===== src/rtl/wide_add_pkg.sv =====
// rtl/wide_add_pkg.sv - shared constants and state encoding for the wide adder arbiter
package wide_add_pkg;

  localparam int WORD_W = 16;
  localparam int ID_W   = 1;

  typedef enum logic [1:0] {
    IDLE = 2'd0,
    RUN  = 2'd1,
    DONE = 2'd2
  } state_t;

endpackage


===== src/rtl/add16_cin.sv =====
// rtl/add16_cin.sv - combinational 16-bit carry-select adder slice with carry in
module add16_cin
  import wide_add_pkg::*;
(
  input  logic [WORD_W-1:0] a,
  input  logic [WORD_W-1:0] b,
  input  logic              cin,
  output logic [WORD_W-1:0] sum,
  output logic              cout
);

  localparam int HALF = WORD_W / 2;

  logic [HALF-1:0] lo_sum;
  logic            lo_cout;
  logic            c;
  logic [HALF:0]   hi_c0;
  logic [HALF:0]   hi_c1;

  always_comb begin
    lo_sum = '0;
    c      = cin;
    for (int i = 0; i < HALF; i++) begin
      lo_sum[i] = a[i] ^ b[i] ^ c;
      c         = (a[i] & b[i]) | (c & (a[i] ^ b[i]));
    end
    lo_cout = c;
  end

  // Both upper-byte results are formed up front; the lower carry only steers the mux.
  assign hi_c0 = {1'b0, a[WORD_W-1:HALF]} + {1'b0, b[WORD_W-1:HALF]};
  assign hi_c1 = {1'b0, a[WORD_W-1:HALF]} + {1'b0, b[WORD_W-1:HALF]} + {{HALF{1'b0}}, 1'b1};

  always_comb begin
    sum  = {hi_c0[HALF-1:0], lo_sum};
    cout = hi_c0[HALF];
    if (lo_cout) begin
      sum  = {hi_c1[HALF-1:0], lo_sum};
      cout = hi_c1[HALF];
    end
  end

endmodule


===== src/rtl/wide_add_arb.sv =====
// rtl/wide_add_arb.sv - round-robin arbiter sequencing a shared 16-bit slice over multi-word add/sub
module wide_add_arb #(
  parameter int WORDS  = 4,
  parameter int WORD_W = 16
) (
  input  logic                    clk,
  input  logic                    rst_n,
  input  logic                    req0_valid,
  output logic                    req0_ready,
  input  logic [WORDS*WORD_W-1:0] req0_a,
  input  logic [WORDS*WORD_W-1:0] req0_b,
  input  logic                    req0_sub,
  input  logic                    req1_valid,
  output logic                    req1_ready,
  input  logic [WORDS*WORD_W-1:0] req1_a,
  input  logic [WORDS*WORD_W-1:0] req1_b,
  input  logic                    req1_sub,
  output logic                    out_valid,
  input  logic                    out_ready,
  output logic [WORDS*WORD_W-1:0] out_sum,
  output logic                    out_cout,
  output logic                    out_ovf,
  output logic                    out_id,
  output logic                    busy
);

  import wide_add_pkg::*;

  localparam int W     = WORDS * WORD_W;
  localparam int IDX_W = (WORDS > 1) ? $clog2(WORDS) : 1;
  localparam logic [IDX_W-1:0] LAST_IDX = IDX_W'(WORDS - 1);

  state_t            state_q, state_d;
  logic              rr_ptr_q;
  logic [IDX_W-1:0]  idx_q;
  logic              carry_q;
  logic [ID_W-1:0]   id_q;
  logic              cout_q;
  logic              ovf_q;
  logic [WORD_W-1:0] a_q   [WORDS];
  logic [WORD_W-1:0] b_q   [WORDS];
  logic [WORD_W-1:0] res_q [WORDS];

  logic              gnt_any;
  logic              gnt_id;
  logic              accept;
  logic [W-1:0]      sel_a;
  logic [W-1:0]      sel_beff;
  logic              sel_sub;
  logic [WORD_W-1:0] slice_sum;
  logic              slice_cout;
  logic              a_top;
  logic              b_top;

  // The round-robin pointer names the preferred requester; fall back to the other one.
  always_comb begin
    gnt_any = req0_valid | req1_valid;
    gnt_id  = rr_ptr_q;
    if (rr_ptr_q ? !req1_valid : !req0_valid) begin
      gnt_id = ~rr_ptr_q;
    end
  end

  assign accept     = (state_q == IDLE) && gnt_any;
  assign req0_ready = accept && !gnt_id;
  assign req1_ready = accept && gnt_id;

  always_comb begin
    sel_a    = gnt_id ? req1_a   : req0_a;
    sel_sub  = gnt_id ? req1_sub : req0_sub;
    sel_beff = gnt_id ? req1_b   : req0_b;
    if (sel_sub) begin
      sel_beff = ~sel_beff;
    end
  end

  add16_cin u_slice (
    .a    (a_q[idx_q]),
    .b    (b_q[idx_q]),
    .cin  (carry_q),
    .sum  (slice_sum),
    .cout (slice_cout)
  );

  assign a_top = a_q[WORDS-1][WORD_W-1];
  assign b_top = b_q[WORDS-1][WORD_W-1];

  always_ff @(posedge clk or negedge rst_n) begin
    if (!rst_n) begin
      state_q <= IDLE;
    end else begin
      state_q <= state_d;
    end
  end

  always_comb begin
    state_d = state_q;
    case (state_q)
      IDLE:    if (accept) state_d = RUN;
      RUN:     if (idx_q == LAST_IDX) state_d = DONE;
      DONE:    if (out_ready) state_d = IDLE;
      default: state_d = IDLE;
    endcase
  end

  // Subtract is A + ~B + 1: the inverted B is latched and the carry seeded with sub.
  always_ff @(posedge clk or negedge rst_n) begin
    if (!rst_n) begin
      rr_ptr_q <= 1'b0;
      idx_q    <= '0;
      carry_q  <= 1'b0;
      id_q     <= '0;
      cout_q   <= 1'b0;
      ovf_q    <= 1'b0;
      for (int i = 0; i < WORDS; i++) begin
        a_q[i]   <= '0;
        b_q[i]   <= '0;
        res_q[i] <= '0;
      end
    end else if (accept) begin
      for (int i = 0; i < WORDS; i++) begin
        a_q[i] <= sel_a[i*WORD_W +: WORD_W];
        b_q[i] <= sel_beff[i*WORD_W +: WORD_W];
      end
      carry_q  <= sel_sub;
      id_q     <= gnt_id;
      idx_q    <= '0;
      rr_ptr_q <= ~gnt_id;
    end else if (state_q == RUN) begin
      res_q[idx_q] <= slice_sum;
      carry_q      <= slice_cout;
      idx_q        <= idx_q + 1'b1;
      if (idx_q == LAST_IDX) begin
        cout_q <= slice_cout;
        ovf_q  <= (a_top == b_top) && (slice_sum[WORD_W-1] != a_top);
      end
    end
  end

  always_comb begin
    out_sum = '0;
    for (int i = 0; i < WORDS; i++) begin
      out_sum[i*WORD_W +: WORD_W] = res_q[i];
    end
  end

  assign out_valid = (state_q == DONE);
  assign busy      = (state_q != IDLE);
  assign out_cout  = cout_q;
  assign out_ovf   = ovf_q;
  assign out_id    = id_q;

endmodule

===== config.mk =====
export PLATFORM = asap7
export DESIGN_NAME = wide_add_arb
export DESIGN_NICKNAME = d
export VERILOG_FILES = /design/src/rtl/wide_add_pkg.sv /design/src/rtl/add16_cin.sv /design/src/rtl/wide_add_arb.sv
export SDC_FILE = /design/constraint.sdc
export NUM_CORES = 1
export LEC_CHECK = 0
export ABC_AREA = 1
export BUFFER_PORTS_ARGS = -buffer_cell BUFx2_ASAP7_75t_R
export CAP_MARGIN = 20
export CORE_UTILIZATION = 55
export CORNER = BC
export DETAILED_ROUTE_END_ITERATION = 10
export GPL_TIMING_DRIVEN = 0
export PLACE_DENSITY_LB_ADDON = 0.08
export SLEW_MARGIN = 25
export SYNTH_ARGS = -nofsm -noshare
export SYNTH_HDL_FRONTEND = slang
export SYNTH_SLANG_ARGS = --single-unit
export TNS_END_PERCENT = 20

===== constraint.sdc =====
# times in ps, capacitances in fF
create_clock -name clk -period 740 [get_ports clk]
set_clock_uncertainty 10 [all_clocks]
set_input_delay 148 -clock clk [delete_from_list [all_inputs] [get_ports clk]]
set_output_delay 148 -clock clk [all_outputs]
set_load 2 [all_outputs]

Word level (Yosys, flattened, before mapping):

Cells that the tools add are included.

* register bits after elaboration: 201
* bits of input ports: 263
* output and inout port bits: 71
* logic and storage cells: 117

* $add $sub $neg: 3
* $lt $le $gt $ge: 2
* equality and inequality tests: 8
* mux-type cells: 25
* bitwise operators: 46
* reductions and logical operators: 14

Operators with widths (count)
* $mux 64: 3
* $mux 16: 6
* $bmux 16 s2: 2
* $bwmux 64: 1
* $not 64->64: 1
* $demux 16 s2: 1
* $and 1x1->1: 16
* $xor 1x1->1: 16
* $mux 2: 5
* $add 8x8->9: 1
* $add 9x1->9 const B: 1
* $or 1x1->1: 9
* $mux 1: 6
* $pmux 2 s3: 1
* $reduce_and 3->1: 2
* $logic_and 1x1->1: 5
* $eq 2x2->1 const B: 2
* $ne 2x2->1 const B: 2
* $reduce_bool 2->1: 2
* $ge 3x3->1 const B: 1
* $logic_not 1->1: 3
* $lt 3x1->1 const B: 1
* $not 1->1: 3
* $not 2->3: 1
* other kinds (7): 7

Depth between registers and ports, before layout:

Gate-level depths: netlist (run 1).

* word-level depth: 24
* gate-level depth with buffers: 31
* depth with buffers taken out: 29

By module:

A second synthesis (run 1) with hierarchy kept.

* cell total of the unflattened synthesis: 1562
* area, all modules: 201.277 µm²

By module, submodules not included
* wide_add_arb: instances 1, cells each 1479, area an instance 192.296 µm², sequential area each 76.195 µm²
* add16_cin: instances 1, cells each 83, area an instance 8.981 µm², sequential area each 0.000 µm²

Least setup slack after synthesis (run 1):

Ideal clock, no wire load.

* kind: register to register
* start: register idx_q[0]
* end: register ovf_q (netlist: out_ovf)
* library setup time: 15.1 ps
* arrival time: 510.2 ps
* data required time: 714.9 ps
* path slack: 204.8 ps
* cell stages (with the launch flop): 32
* path buffers: 2
* clock period less this slack: 535.2 ps
* path through: DFFASRHQNx1 > BUFx6f > INVx4 > BUFx12f > NOR2x1 > AO22x1 > AO221x1 > FAx1 > INVx1 > FAx1 > INVx1 > FAx1 > INVx1 > FAx1 > INVx1 > FAx1 > INVx1 > FAx1 > INVx1 > FAx1 > INVx1 > FAx1 > INVx1 > OAI21x1 > NOR2x2 > NAND2x2 > NOR2x2 > NAND3x2 > OAI21x1 > NAND2x2 > AOI21x1 > AOI21x1

* cells in the longest elaborated chain, start to end: 24
* elaborated cells between the ends (all ways): 46
* those cells by class: add/sub: 2; eq/ne: 2; mux: 7; bitwise: 33; reduce/logical: 2

RTL lines
* start, declared: RTL line wide_add_arb.sv:35 `logic [IDX_W-1:0] idx_q;`
* start signal, assigned: RTL line wide_add_arb.sv:132 `idx_q <= idx_q + 1'b1;`
* $not 2->3 (implied by the code): RTL line wide_add_arb.sv:78, wide_add_arb.sv:79
* $bmux 16 s2 (on tied branches): RTL line wide_add_arb.sv:78, wide_add_arb.sv:79
* $mux 16 (on tied branches) (2 in a row): RTL line wide_add_arb.sv:78, wide_add_arb.sv:79
* $xor 1x1->1: RTL line add16_cin.sv:25 `c = (a[i] & b[i]) | (c & (a[i] ^ b[i]));`
* $and 1x1->1: RTL line add16_cin.sv:25
* $or 1x1->1: RTL line add16_cin.sv:25
* $and 1x1->1: RTL line add16_cin.sv:25
* $or 1x1->1: RTL line add16_cin.sv:25
* [... 7 more ...]
* $or 1x1->1: RTL line add16_cin.sv:25
* $and 1x1->1: RTL line add16_cin.sv:25
* $or 1x1->1: RTL line add16_cin.sv:25
* $and 1x1->1: RTL line add16_cin.sv:25
* $or 1x1->1: RTL line add16_cin.sv:25
* $mux 16: RTL line add16_cin.sv:37 `if (lo_cout) begin`
* $ne 1x1->1: RTL line wide_add_arb.sv:135 `ovf_q <= (a_top == b_top) && (slice_sum[WORD_W-1] != a_top);`
* $logic_and 1x1->1: RTL line wide_add_arb.sv:135
* end signal, assigned: RTL line wide_add_arb.sv:135
* end, declared: RTL line wide_add_arb.sv:39 `logic ovf_q;`

Several ways; a longest one is shown, not always the timed one. The select of a mux whose other input is x is not followed.
A chain may end at the register's enable or synchronous reset.

Worst setup path in the final report (run 1):

* start: register idx_q[0]
* end: register res_q (netlist bit out_sum[63])

* cells in the longest elaborated chain, start to end: 23
* elaborated cells between the ends (all ways): 48
* those cells by class: add/sub: 2; order compare: 2; mux: 10; bitwise: 33; reduce/logical: 1

RTL lines
* $not 2->3 (implied by the code) *: RTL line wide_add_arb.sv:78, wide_add_arb.sv:79, wide_add_arb.sv:130
* $bmux 16 s2 (on tied branches): RTL line wide_add_arb.sv:78, wide_add_arb.sv:79
* $mux 16 (on tied branches) (2 in a row): RTL line wide_add_arb.sv:78, wide_add_arb.sv:79
* $xor 1x1->1: RTL line add16_cin.sv:25
* $and 1x1->1: RTL line add16_cin.sv:25
* $or 1x1->1: RTL line add16_cin.sv:25
* $and 1x1->1: RTL line add16_cin.sv:25
* $or 1x1->1: RTL line add16_cin.sv:25
* [... 6 more ...]
* $and 1x1->1: RTL line add16_cin.sv:25
* $or 1x1->1: RTL line add16_cin.sv:25
* $and 1x1->1: RTL line add16_cin.sv:25
* $or 1x1->1: RTL line add16_cin.sv:25
* $and 1x1->1: RTL line add16_cin.sv:25
* $or 1x1->1: RTL line add16_cin.sv:25
* $mux 16: RTL line add16_cin.sv:37
* $bwmux 64 *: RTL line wide_add_arb.sv:130 `res_q[idx_q] <= slice_sum;`
* end signal, assigned by index: RTL line wide_add_arb.sv:130
* end, declared: RTL line wide_add_arb.sv:42 `logic [WORD_W-1:0] res_q [WORDS];`

Mark *: on every way between the ends. The rest lies on a longest branch, timed or not. The select of a mux whose other input is x is not followed.

==> impl_results.md, run 1 <==
* Seq/Total Area, Yosys at 0.4335
* Core Region at 312.7 um2
* Dpl hpwl at 3552 um
* Area leader, netlist: DFFASRHQNx1
* Status: finished, final reports clean
* Via Count at 13,420
* Die area at 395.1 um2
* Avg Vias per Cell at 6.822
* Tightest Pin Transition at 168.1 ps
* Number of diodes at 0
* Setup violations, final at 0
* Port bufs at 333
* Share of the synthesized area in the top cell type at 0.4335
* Seq cells post-synth at 201
* WHS Endpoint: out_sum[34]
* First-pass GRT wire length at 6543 um
* Antenna viol nets, final at 0
* Slew headroom at 0.4745
* Place WS at 156.8 ps
* Synth cell count leaders: 220 x NOR2x1, 201 x DFFASRHQNx1, 201 x INVx1
* Crit path max-delay family: buffers and inverters
* GPL Wtd Cong at 0.5936
* R2r setup slk at 144 ps
* Fin Setup TNS at 0 ps
* Crit-path max cell delay at 43 ps
* Drt pass-1 iters at 4
* Fin crit share at 0.8054
* Mapped Cells at 1,263
* P&R area growth vs syn at 24.69%
* Post-CTS Hold Fix Bufs at 0
* Most instantiated library cell after synthesis: NOR2x1
* Remaining DRCs at 0
* Arrival time at the worst endpoint at 640 ps
* Final Max Slew Viols at 0
* Fillers at 1,766
* Max-cap viol count at 0
* R2R cell count at 30
* Min-Delay Startpoint: out_sum[34]
* Critical path capture point type: flip-flop
* Crit path setup slack, layout at 144.0 ps
* Placement-stage cell area at 213.3 um2
* Max Fclk at 1678 MHz
* IO Pins at 334
* Total setup buffers inserted after CTS at 0
* Reg-to-Reg End: out_sum[63]
* Post-CTS sizing at 0
* CTS tree: done
* Skew-Pair Late Insertion Delay at 72 ps
* Ranking of synthesized cells by area: DFFASRHQNx1 43%, NOR2x1 11%, AO21x1 9.5%
* Share of layout cells above drive strength 1 at 0.3440
* Max H-tree Level at 1
* Hold slack at 37.75 ps
* Asr flop ratio synth at 1.000
* CP Class: reg2reg
* Wirelength per Cell at 2.211 um
* Crit-path max FO at 10
* Netlist cell types at 31
* Slowest cell on the critical path: DFFASRHQNx1
* Die width at 19.88 um
* CP startpoint: idx_q[0]
* Synth Flop Type: DFFASRHQNx1
* Min-Delay Path Depth at 2
* Total Wirelength at 4349 um
* Setup crit start kind: flip-flop
* Hold Fails Final Rpt at 0
* Worst Path Buf+Inv at 11
* Die height at 19.88 um
* Clock Path Buffers at 3
* Mean Syn Cell Area at 0.1392 um2
* FP Rows at 65
* Clock-pin slew on the worst setup and hold paths at 13 ps
* Unrepaired setup endpoints after global routing: false
* Initial Util at 0.5620
* Worst R2R Start: idx_q[0]
* Final Instance Area at 219.2 um2
* Tmin final at 596.0 ps
* Clock Sinks at 201
* Total GRT Usage at 0.1319
* Vias in the first global route at 12,600
* Largest net degree at the start of global routing at 71
* Root Driver: BUFx4
* Nets at 2,100
* Critical path required time at 784 ps
* 1st-iter DRT viols at 390
* Synthesis warning total at 1
* Synthesized area at 175.8 um2
* GRT overflow at 0
* Worst hold-check path type: reg2reg
* Num CTS Buffers at 23
[sequential cells by signal (all words and copies together), names as in the netlist]
name      flops
out_id        1
rr_ptr_q      1
out_sum      64
idx_q         2
carry_q       1
out_cout      1
state_q       2
a_q          64
b_q          64
out_ovf       1
[cell type report]
class,count,area (um2),share of cell area
plain buffers,83,6.721,0.03067
clock buffers,37,5.715,0.02608
clock inverters,2,0.1458,0.0006652
inverters,205,9.054,0.04131
multi-input cells,773,83.76,0.3822
flip-flops and latches,201,76.20,0.3477
well taps,130,3.791,0.01730
tie cells,201,8.792,0.04011
repair buffers,335,24.99,0.1140
[layer usage]
layer | share of wire | vias up | wire, um | global-route usage
M1 | - | 4965 | - | -
M2 | 0.32 | 7045 | 1407 | 0.2944
M3 | 0.48 | 1176 | 2084 | 0.2704
M4 | 0.14 | 233 | 595 | 0.04245
M5 | 0.060 | 0 | 262 | 0.03972
M6 | 0 | 0 | 0 | 0
M7 | 0 | - | 0 | 0
[cells by family after synthesis]
group / Yosys count / synth area share
AO/OA/AOI/OAI: 350 / 0.2186
adder cells (fa/ha/maj): 14 / 0.01626
buffers and inverters: 288 / 0.08975
other: 1 / 0.0002488
XOR/XNOR: 71 / 0.06478
AND/OR/NAND/NOR: 338 / 0.1769
flip-flops: 201 / 0.4335
[worst min-delay path, stage by stage (launching register included)]
cell and delay [ps]:
DFFASRHQNx1 38, INVx1 7, AO21x1 15
[stage by stage]
step	utilization	std cells
floorplan	-	1463
global placement	0.6798	1926
detailed placement	0.6821	1928
CTS	0.7008	1967
global route	0.7008	1967
finish	0.7008	1967
[worst max path at each step]
stage	endpoint	slack [ps]	depth (start not counted)
after CTS	out_sum[63]	151	30
after floorplan	out_ovf	205	31
after global routing	out_sum[63]	128	30
after global placement	out_sum[15]	162	30
after detailed placement	out_ovf	157	31
final	out_sum[63]	144	30
[layout by cell type, fill, tap and decap left out]
master	n
BUFx12f	2
BUFx4	3
FAx1	14
BUFx12	3
AO22x1	15
AOI221x1	2
OAI22x1	11
BUFx16f	2
XNOR2x2	66
INVx2	3
AO21x1	190
NOR2x1	220
AO32x1	1
AOI22x1	2
INVx4	1
INVx3	2
BUFx2	416
OAI21x1	15
TIEHIx1	201
NAND3x2	3
XOR2x2	5
AND3x1	1
BUFx8	24
NAND3x1	1
INVx1	201
AO221x1	88
AND2x2	71
AOI21x1	12
NAND2x2	4
OA21x2	14
NOR2x2	6
BUFx6f	5
NAND2x1	30
AND2x4	1
NOR3x2	1
DFFASRHQNx1	201
Power of run 1 is not shown: default switching activity piles up to over one toggle a cycle in this logic, so the estimate is an artifact.
==> run 2, diff against run 1 <==
--- a/config.mk
+++ b/config.mk
@@ -5,10 +5,10 @@
 export SDC_FILE = /design/constraint.sdc
 export NUM_CORES = 1
 export LEC_CHECK = 0
-export ABC_AREA = 1
+export ABC_AREA = 0
 export BUFFER_PORTS_ARGS = -buffer_cell BUFx2_ASAP7_75t_R
 export CAP_MARGIN = 20
-export CORE_UTILIZATION = 55
+export CORE_UTILIZATION = 50
 export CORNER = BC
 export DETAILED_ROUTE_END_ITERATION = 10
 export GPL_TIMING_DRIVEN = 0
==> constraint.sdc (replaced) <==
# times in ps, capacitances in fF
create_clock -name clk -period 540 [get_ports clk]
set_clock_uncertainty 10 [all_clocks]
set_input_delay 108 -clock clk [delete_from_list [all_inputs] [get_ports clk]]
set_output_delay 108 -clock clk [all_outputs]
set_load 2 [all_outputs]
==> run 2 against run 1 <==
Core utilization is 7.2 points lower. First-iteration DRC count is 23% lower. Die area is 15% higher. Cell count is 7.0% higher. Setup slack worse by 130 ps. Synthesized cell count is 9.0% higher. Non-clock buffer count is 28 higher. Sequential share of layout area is 2.0 points lower. Synthesized area is 6.2% higher. Design area is 6.0% higher. Routed wire length is 6.3% higher.
==> impl_results.md, run 2 <==
* Total Wirelength at 4625 um
* Drt pass-1 iters at 4
* Synthesis warning total at 1
* Slew headroom at 0.5415
* Clock-pin slew on the worst setup and hold paths at 13 ps
* First-pass GRT wire length at 7070 um
* Post-route non-filler standard cell count at 2,104
* Final Max Slew Viols at 0
* Pwr dens at 21,380 nW/um2
* P&R area growth vs syn at 24.46%
* Largest net degree at the start of global routing at 81
* Fin Setup TNS at 0 ps
* Netlist cell types at 31
* Leak at 126.3 nW
* Seq cells post-synth at 201
* Remaining DRCs at 0
* Logic pwr share at 0.653
* Share of the synthesized area in the top cell type at 0.4083
* Max-cap viol count at 0
* Vias in the first global route at 13,600
* Psw at 0.002091 W
* Tightest Pin Transition at 146.7 ps
* Total GRT Usage at 0.1221
* Number of diodes at 0
* Reg power frac at 0.249
* Max H-tree Level at 1
* Mapped Cells at 1,377
* Synth Flop Type: DFFASRHQNx1
* FP Rows at 71
* 1st-iter DRT viols at 300
* Cell Int Power at 0.002875 W
* GPL Wtd Cong at 0.6097
* Fin crit share at 0.9688
* Root Driver: BUFx4
* Asr flop ratio synth at 1.000
* Hold slack at 27.56 ps
* Dpl hpwl at 3805 um
* Share of layout cells above drive strength 1 at 0.4664
* Clock Path Buffers at 3
* Commonest non-fill, non-tap cells in the layout: 426 x BUFx2, 201 x DFFASRHQNx1, 201 x TIEHIx1
* Slowest cell on the critical path: DFFASRHQNx1
* Cell with the most instances on the worst path: FAx1
* Clock Sinks at 201
* M4 wire len at 490 um
* Setup violations, final at 0
* Via Count at 14,020
* Worst ir drop on vdd at 8.294 mV
* Fillers at 2,205
* Dpl cells at 2,054
* Crit-path max cell delay at 48 ps
* Setup crit start kind: flip-flop
* Wl on M2 at 1557 um
* GRT overflow at 0
* Die width at 21.32 um
* Most instantiated library cell after synthesis: DFFASRHQNx1
* Critical path required time at 586 ps
* Skew-Pair Late Insertion Delay at 71 ps
* Core Region at 369.6 um2
* IO Pins at 334
* Hold Fails Final Rpt at 0
* Nets at 2,224
* Clock share of power at 0.098
* Die height at 21.32 um
* Die area at 454.5 um2
* Synthesized area at 186.6 um2
* Initial Util at 0.5049
* Arrival time at the worst endpoint at 570 ps
* Status: finished, final reports clean
* Port bufs at 333
* R2r setup slk at 17 ps
* Seq/Total Area, Yosys at 0.4083
* CTS tree: done
* Critical path capture point type: flip-flop
* CP Class: reg2reg
* Synth cell count leaders: 201 x DFFASRHQNx1, 196 x NAND2x1, 178 x INVx1
* Wirelength per Cell at 2.198 um
* Ranking of synthesized cells by area: DFFASRHQNx1 41%, NAND2x1 9.2%, OA21x2 6.2%
* Max Fclk at 1912 MHz
* Num CTS Buffers at 24
* Most common cell after layout, fill and taps aside: BUFx2
* Area leader, netlist: DFFASRHQNx1
* Avg Vias per Cell at 6.662
* Tmin final at 523.1 ps
* Final Total Pwr at 0.004966 W
* Mean Syn Cell Area at 0.1355 um2
* Crit-path max FO at 10
* Antenna viol nets, final at 0
* Worst hold-check path type: in2async
* Switching Fraction at 0.4211
* M3 WL at 2306 um
==> run 2: cell types whose count changed after synthesis, sizes merged, moves of 25 or more <==
cell | before | now
XOR2 | 5 | 61
XNOR2 | 66 | 9
OA21 | 14 | 113
AND2 | 72 | 109
OR2 | 0 | 30
INV | 205 | 180
NAND2 | 34 | 196
OA211 | 0 | 92
AO21 | 190 | 125
AOI21 | 12 | 76
NOR2 | 226 | 6
AO221 | 88 | 7
==> run 2: logic make-up (layout without fill, tap and decap cells) <==
| kind of cell | count (synthesis) | in the layout | share of synthesized area |
|---|---|---|---|
| and+or+nand+nor | 351 | 351 | 0.1651 |
| AOI/OAI and AO/OA | 457 | 457 | 0.2664 |
| buffers and inverters | 282 | 667 | 0.08368 |
| other | 1 | 201 | 0.0002344 |
| DFF | 201 | 201 | 0.4083 |
| xor gates and xnor gates | 70 | 70 | 0.06024 |
| adders and majority gates | 15 | 15 | 0.01602 |
==> run 2: timing repair <==
action                     in CTS  in global routing
gates resized for setup        10                  5
setup buffers                   8                  4
hold buffers                    0                  0
setup endpoints to repair      39                 23
pin swaps                       1                  7
==> run 2: through the flow <==
| step | area (um2) | setup WS (ps) | util |
|---|---|---|---|
| after floorplan | 195.3 | 5.404 | - |
| after global placement | 223.8 | -47.90 | 0.6055 |
| after detailed placement | 224.5 | -48.54 | 0.6074 |
| after CTS | 231.7 | 1.443 | 0.6269 |
| after global routing | 232.2 | -0.2252 | 0.6284 |
| final | 232.2 | 16.87 | 0.6284 |
==> run 2: critical path, delay by kind of cell, from the launching register on <==
family | cells | cell delay (ps)
and+or+nand+nor | 2 | 24
xor gates and xnor gates | 1 | 22
AOI/OAI and AO/OA | 5 | 115
buffers and inverters | 10 | 136
DFF | 1 | 48
adders and majority gates | 8 | 143
==> run 2: power groups by stage <==
stage          sequential [W]  clock [W]  combinational [W]
2_1_floorplan         0.00122          0            0.00265
3_3_place_gp          0.00126          0            0.00315
3_5_place_dp          0.00125          0            0.00318
4_1_cts               0.00124   0.000491            0.00323
5_1_grt               0.00125   0.000508            0.00338
6_report              0.00124   0.000488            0.00324
==> run 2: routing by layer <==
metal,part of all wire,vias up,track usage
M3,0.50,905,0.2617
M4,0.11,251,0.03130
M5,0.059,0,0.04156
M2,0.34,7498,0.2620
M6,0,0,0
M1,-,5363,-
M7,0,-,0
==> run 2: layout make-up <==
type	instances	area, um2	share of cell area
Sequential cell	201	76.20	0.3281
Tap cell	142	4.141	0.01783
Clock buffer	40	6.226	0.02681
Inverter	180	7.917	0.03409
Clock inverter	1	0.08748	0.0003767
Multi-Input combinational cell	893	94.76	0.4080
Timing Repair Buffer	347	26.10	0.1124
Tie cell	201	8.792	0.03786
Buffer	99	8.019	0.03453
==> run 2: worst paths after layout <==
check,from,end,cells past startpoint
hold / removal,rst_n,out_sum[20],1
max in group asynchronous,rst_n,b_q[12],2
setup reg to reg,idx_q[0],out_sum[30],26
setup / recovery,idx_q[0],out_sum[30],26
min in group clk,a_q[44],a_q[44],1
hold reg to reg,a_q[44],a_q[44],1
(Power assumes the default switching activity.)
==> run 3, diff against run 2 <==
--- a/config.mk
+++ b/config.mk
@@ -11,7 +11,6 @@
 export CORE_UTILIZATION = 50
 export CORNER = BC
 export DETAILED_ROUTE_END_ITERATION = 10
-export GPL_TIMING_DRIVEN = 0
 export PLACE_DENSITY_LB_ADDON = 0.08
 export SLEW_MARGIN = 25
 export SYNTH_ARGS = -nofsm -noshare
==> run 3 against run 2 <==
Core utilization down 2.0 points. Register-to-register slack improved by 11 ps. Non-clock buffer count fell by 83. Flip-flop and latch count did not move. Worst hold slack better by 1.8 ps. Total power fell by 3.2%. Sequential power is essentially flat. Combinational power fell by 3%.
==> impl_results.md, run 3 (synthesized netlist as in run 2, its figures left out) <==
* Post-route non-filler standard cell count at 2,014
* Clock Sinks at 201
* Remaining DRCs at 0
* Critical path required time at 584 ps
* Num CTS Buffers at 23
* Skew-Pair Late Insertion Delay at 70 ps
* Fin util at 0.6080
* Post-CTS Hold Fix Bufs at 0
* 1st-iter DRT viols at 429
* Setup violations, final at 0
* Fin crit share at 0.9491
* Critical path capture point type: flip-flop
* Nets at 2,140
* Dpl cells at 1,979
* Most common cell after layout, fill and taps aside: BUFx2
* M4 wire len at 385 um
* Wirelength per Cell at 2.133 um
* Via Count at 13,560
* Clock-pin slew on the worst setup and hold paths at 12 ps
* Total Wirelength at 4295 um
* Initial Util at 0.5049
* Setup crit start kind: flip-flop
* Crit-path max FO at 33
* Pwr dens at 21,390 nW/um2
* P&R area growth vs syn at 20.42%
* Arrival time at the worst endpoint at 557 ps
* CTS tree: done
* Die area at 454.5 um2
* CP Class: reg2reg
* Die width at 21.32 um
* Root Driver: BUFx4
* Fillers at 2,084
* Drt pass-1 iters at 4
* Unrepaired setup endpoints after global routing: false
* Crit path setup slack, layout at 27.48 ps
* Worst hold-check path type: reg2reg
* Post-CTS sizing at 0
* GPL Wtd Cong at 0.6117
* Status: finished, final reports clean
* Place WS at 30.93 ps
* Wl on M2 at 1530 um
* Vias in the first global route at 12,680
* Commonest non-fill, non-tap cells in the layout: 338 x BUFx2, 201 x DFFASRHQNx1, 201 x TIEHIx1
* Tightest Pin Transition at 227.2 ps
* Max Fclk at 1951 MHz
* Worst ir drop on vdd at 9.491 mV
* Max-cap viol count at 0
* Tmin final at 512.5 ps
* FP Rows at 71
* Share of layout cells above drive strength 1 at 0.4412
* Hold slack at 29.31 ps
* Total GRT Usage at 0.1129
* Fin Setup TNS at 0 ps
* Clock Path Buffers at 3
* IO Pins at 334
* Slew headroom at 0.2899
* Antenna viol nets, final at 0
* Core Region at 369.6 um2
* Leak at 120.6 nW
* R2r setup slk at 27 ps
* Total setup buffers inserted after CTS at 0
* Dpl hpwl at 3445 um
* First-pass GRT wire length at 6649 um
* Largest net degree at the start of global routing at 133
* Hold Fails Final Rpt at 0
* GRT overflow at 0
* Avg Vias per Cell at 6.735
* Final Max Slew Viols at 0
* Port bufs at 333
* Number of diodes at 0
* M3 WL at 2119 um
* Max H-tree Level at 1
* Die height at 21.32 um
## run 3: changes by cell type in the layout (fill, tap and decap cells not counted), moves of 2 or more
cell     change
BUFx12f      -2
BUFx2       -88
BUFx8        -7
BUFx3        +3
BUFx6f       +4
## run 3: final cells by class
| cell class | instances | area [um2] | area share |
|---|---|---|---|
| clock buffer | 33 | 5.001 | 0.02226 |
| clock inverter | 1 | 0.07290 | 0.0003244 |
| inverter | 180 | 7.917 | 0.03523 |
| multi-input combinational | 893 | 94.77 | 0.4218 |
| sequential | 201 | 76.20 | 0.3391 |
| tap | 142 | 4.141 | 0.01843 |
| tie | 201 | 8.792 | 0.03913 |
| timing repair buffer | 363 | 27.80 | 0.1237 |
## run 3: per-layer routing
| layer | part of all wire | track usage | vias to the layer above |
|---|---|---|---|
| M5 | 0.061 | 0.04094 | 0 |
| M2 | 0.36 | 0.2557 | 7332 |
| M1 | - | - | 5188 |
| M4 | 0.090 | 0.02712 | 231 |
| M3 | 0.49 | 0.2305 | 813 |
| M6 | 0 | 0 | 0 |
| M7 | 0 | 0 | - |
## run 3: report_power, final
group	switching, W	internal [W]
Clock	0.000189	0.000232
Sequential	0.000224	0.00103
Combinational	0.00161	0.00152
Total	0.00203	0.00278
## run 3: path summary, 6_finish.rpt
check                         start          to  cells after the start
setup reg to reg           idx_q[0]     out_ovf                     18
setup / recovery           idx_q[0]     out_ovf                     18
min in group asynchronous     rst_n  out_sum[1]                      1
max in group asynchronous     rst_n    idx_q[1]                      3
hold / removal               a_q[6]      a_q[6]                      1
hold reg to reg              a_q[6]      a_q[6]                      1
## run 3: per-stage QoR
stage	instance area, um2	power [W]
floorplan	195.3	0.003872
detailed placement	219.3	0.004398
global placement	219.3	0.004369
CTS	224.4	0.004814
global route	224.7	0.004982
finish	224.7	0.004806
## run 3: critical path, cell delays in order, from the launching register on
cell,delay (ps)
DFFASRHQNx1,71
INVx2,22
BUFx6f,25
AO211x2,34
AO22x1,27
OA21x2,21
AOI21x1,7
MAJx2,23
FAx1,16
INVx1,13
FAx1,17
INVx1,13
FAx1,24
FAx1,53
INVx1,10
OR4x1,32
OA21x2,22
NOR2x1,16
AO221x1,21
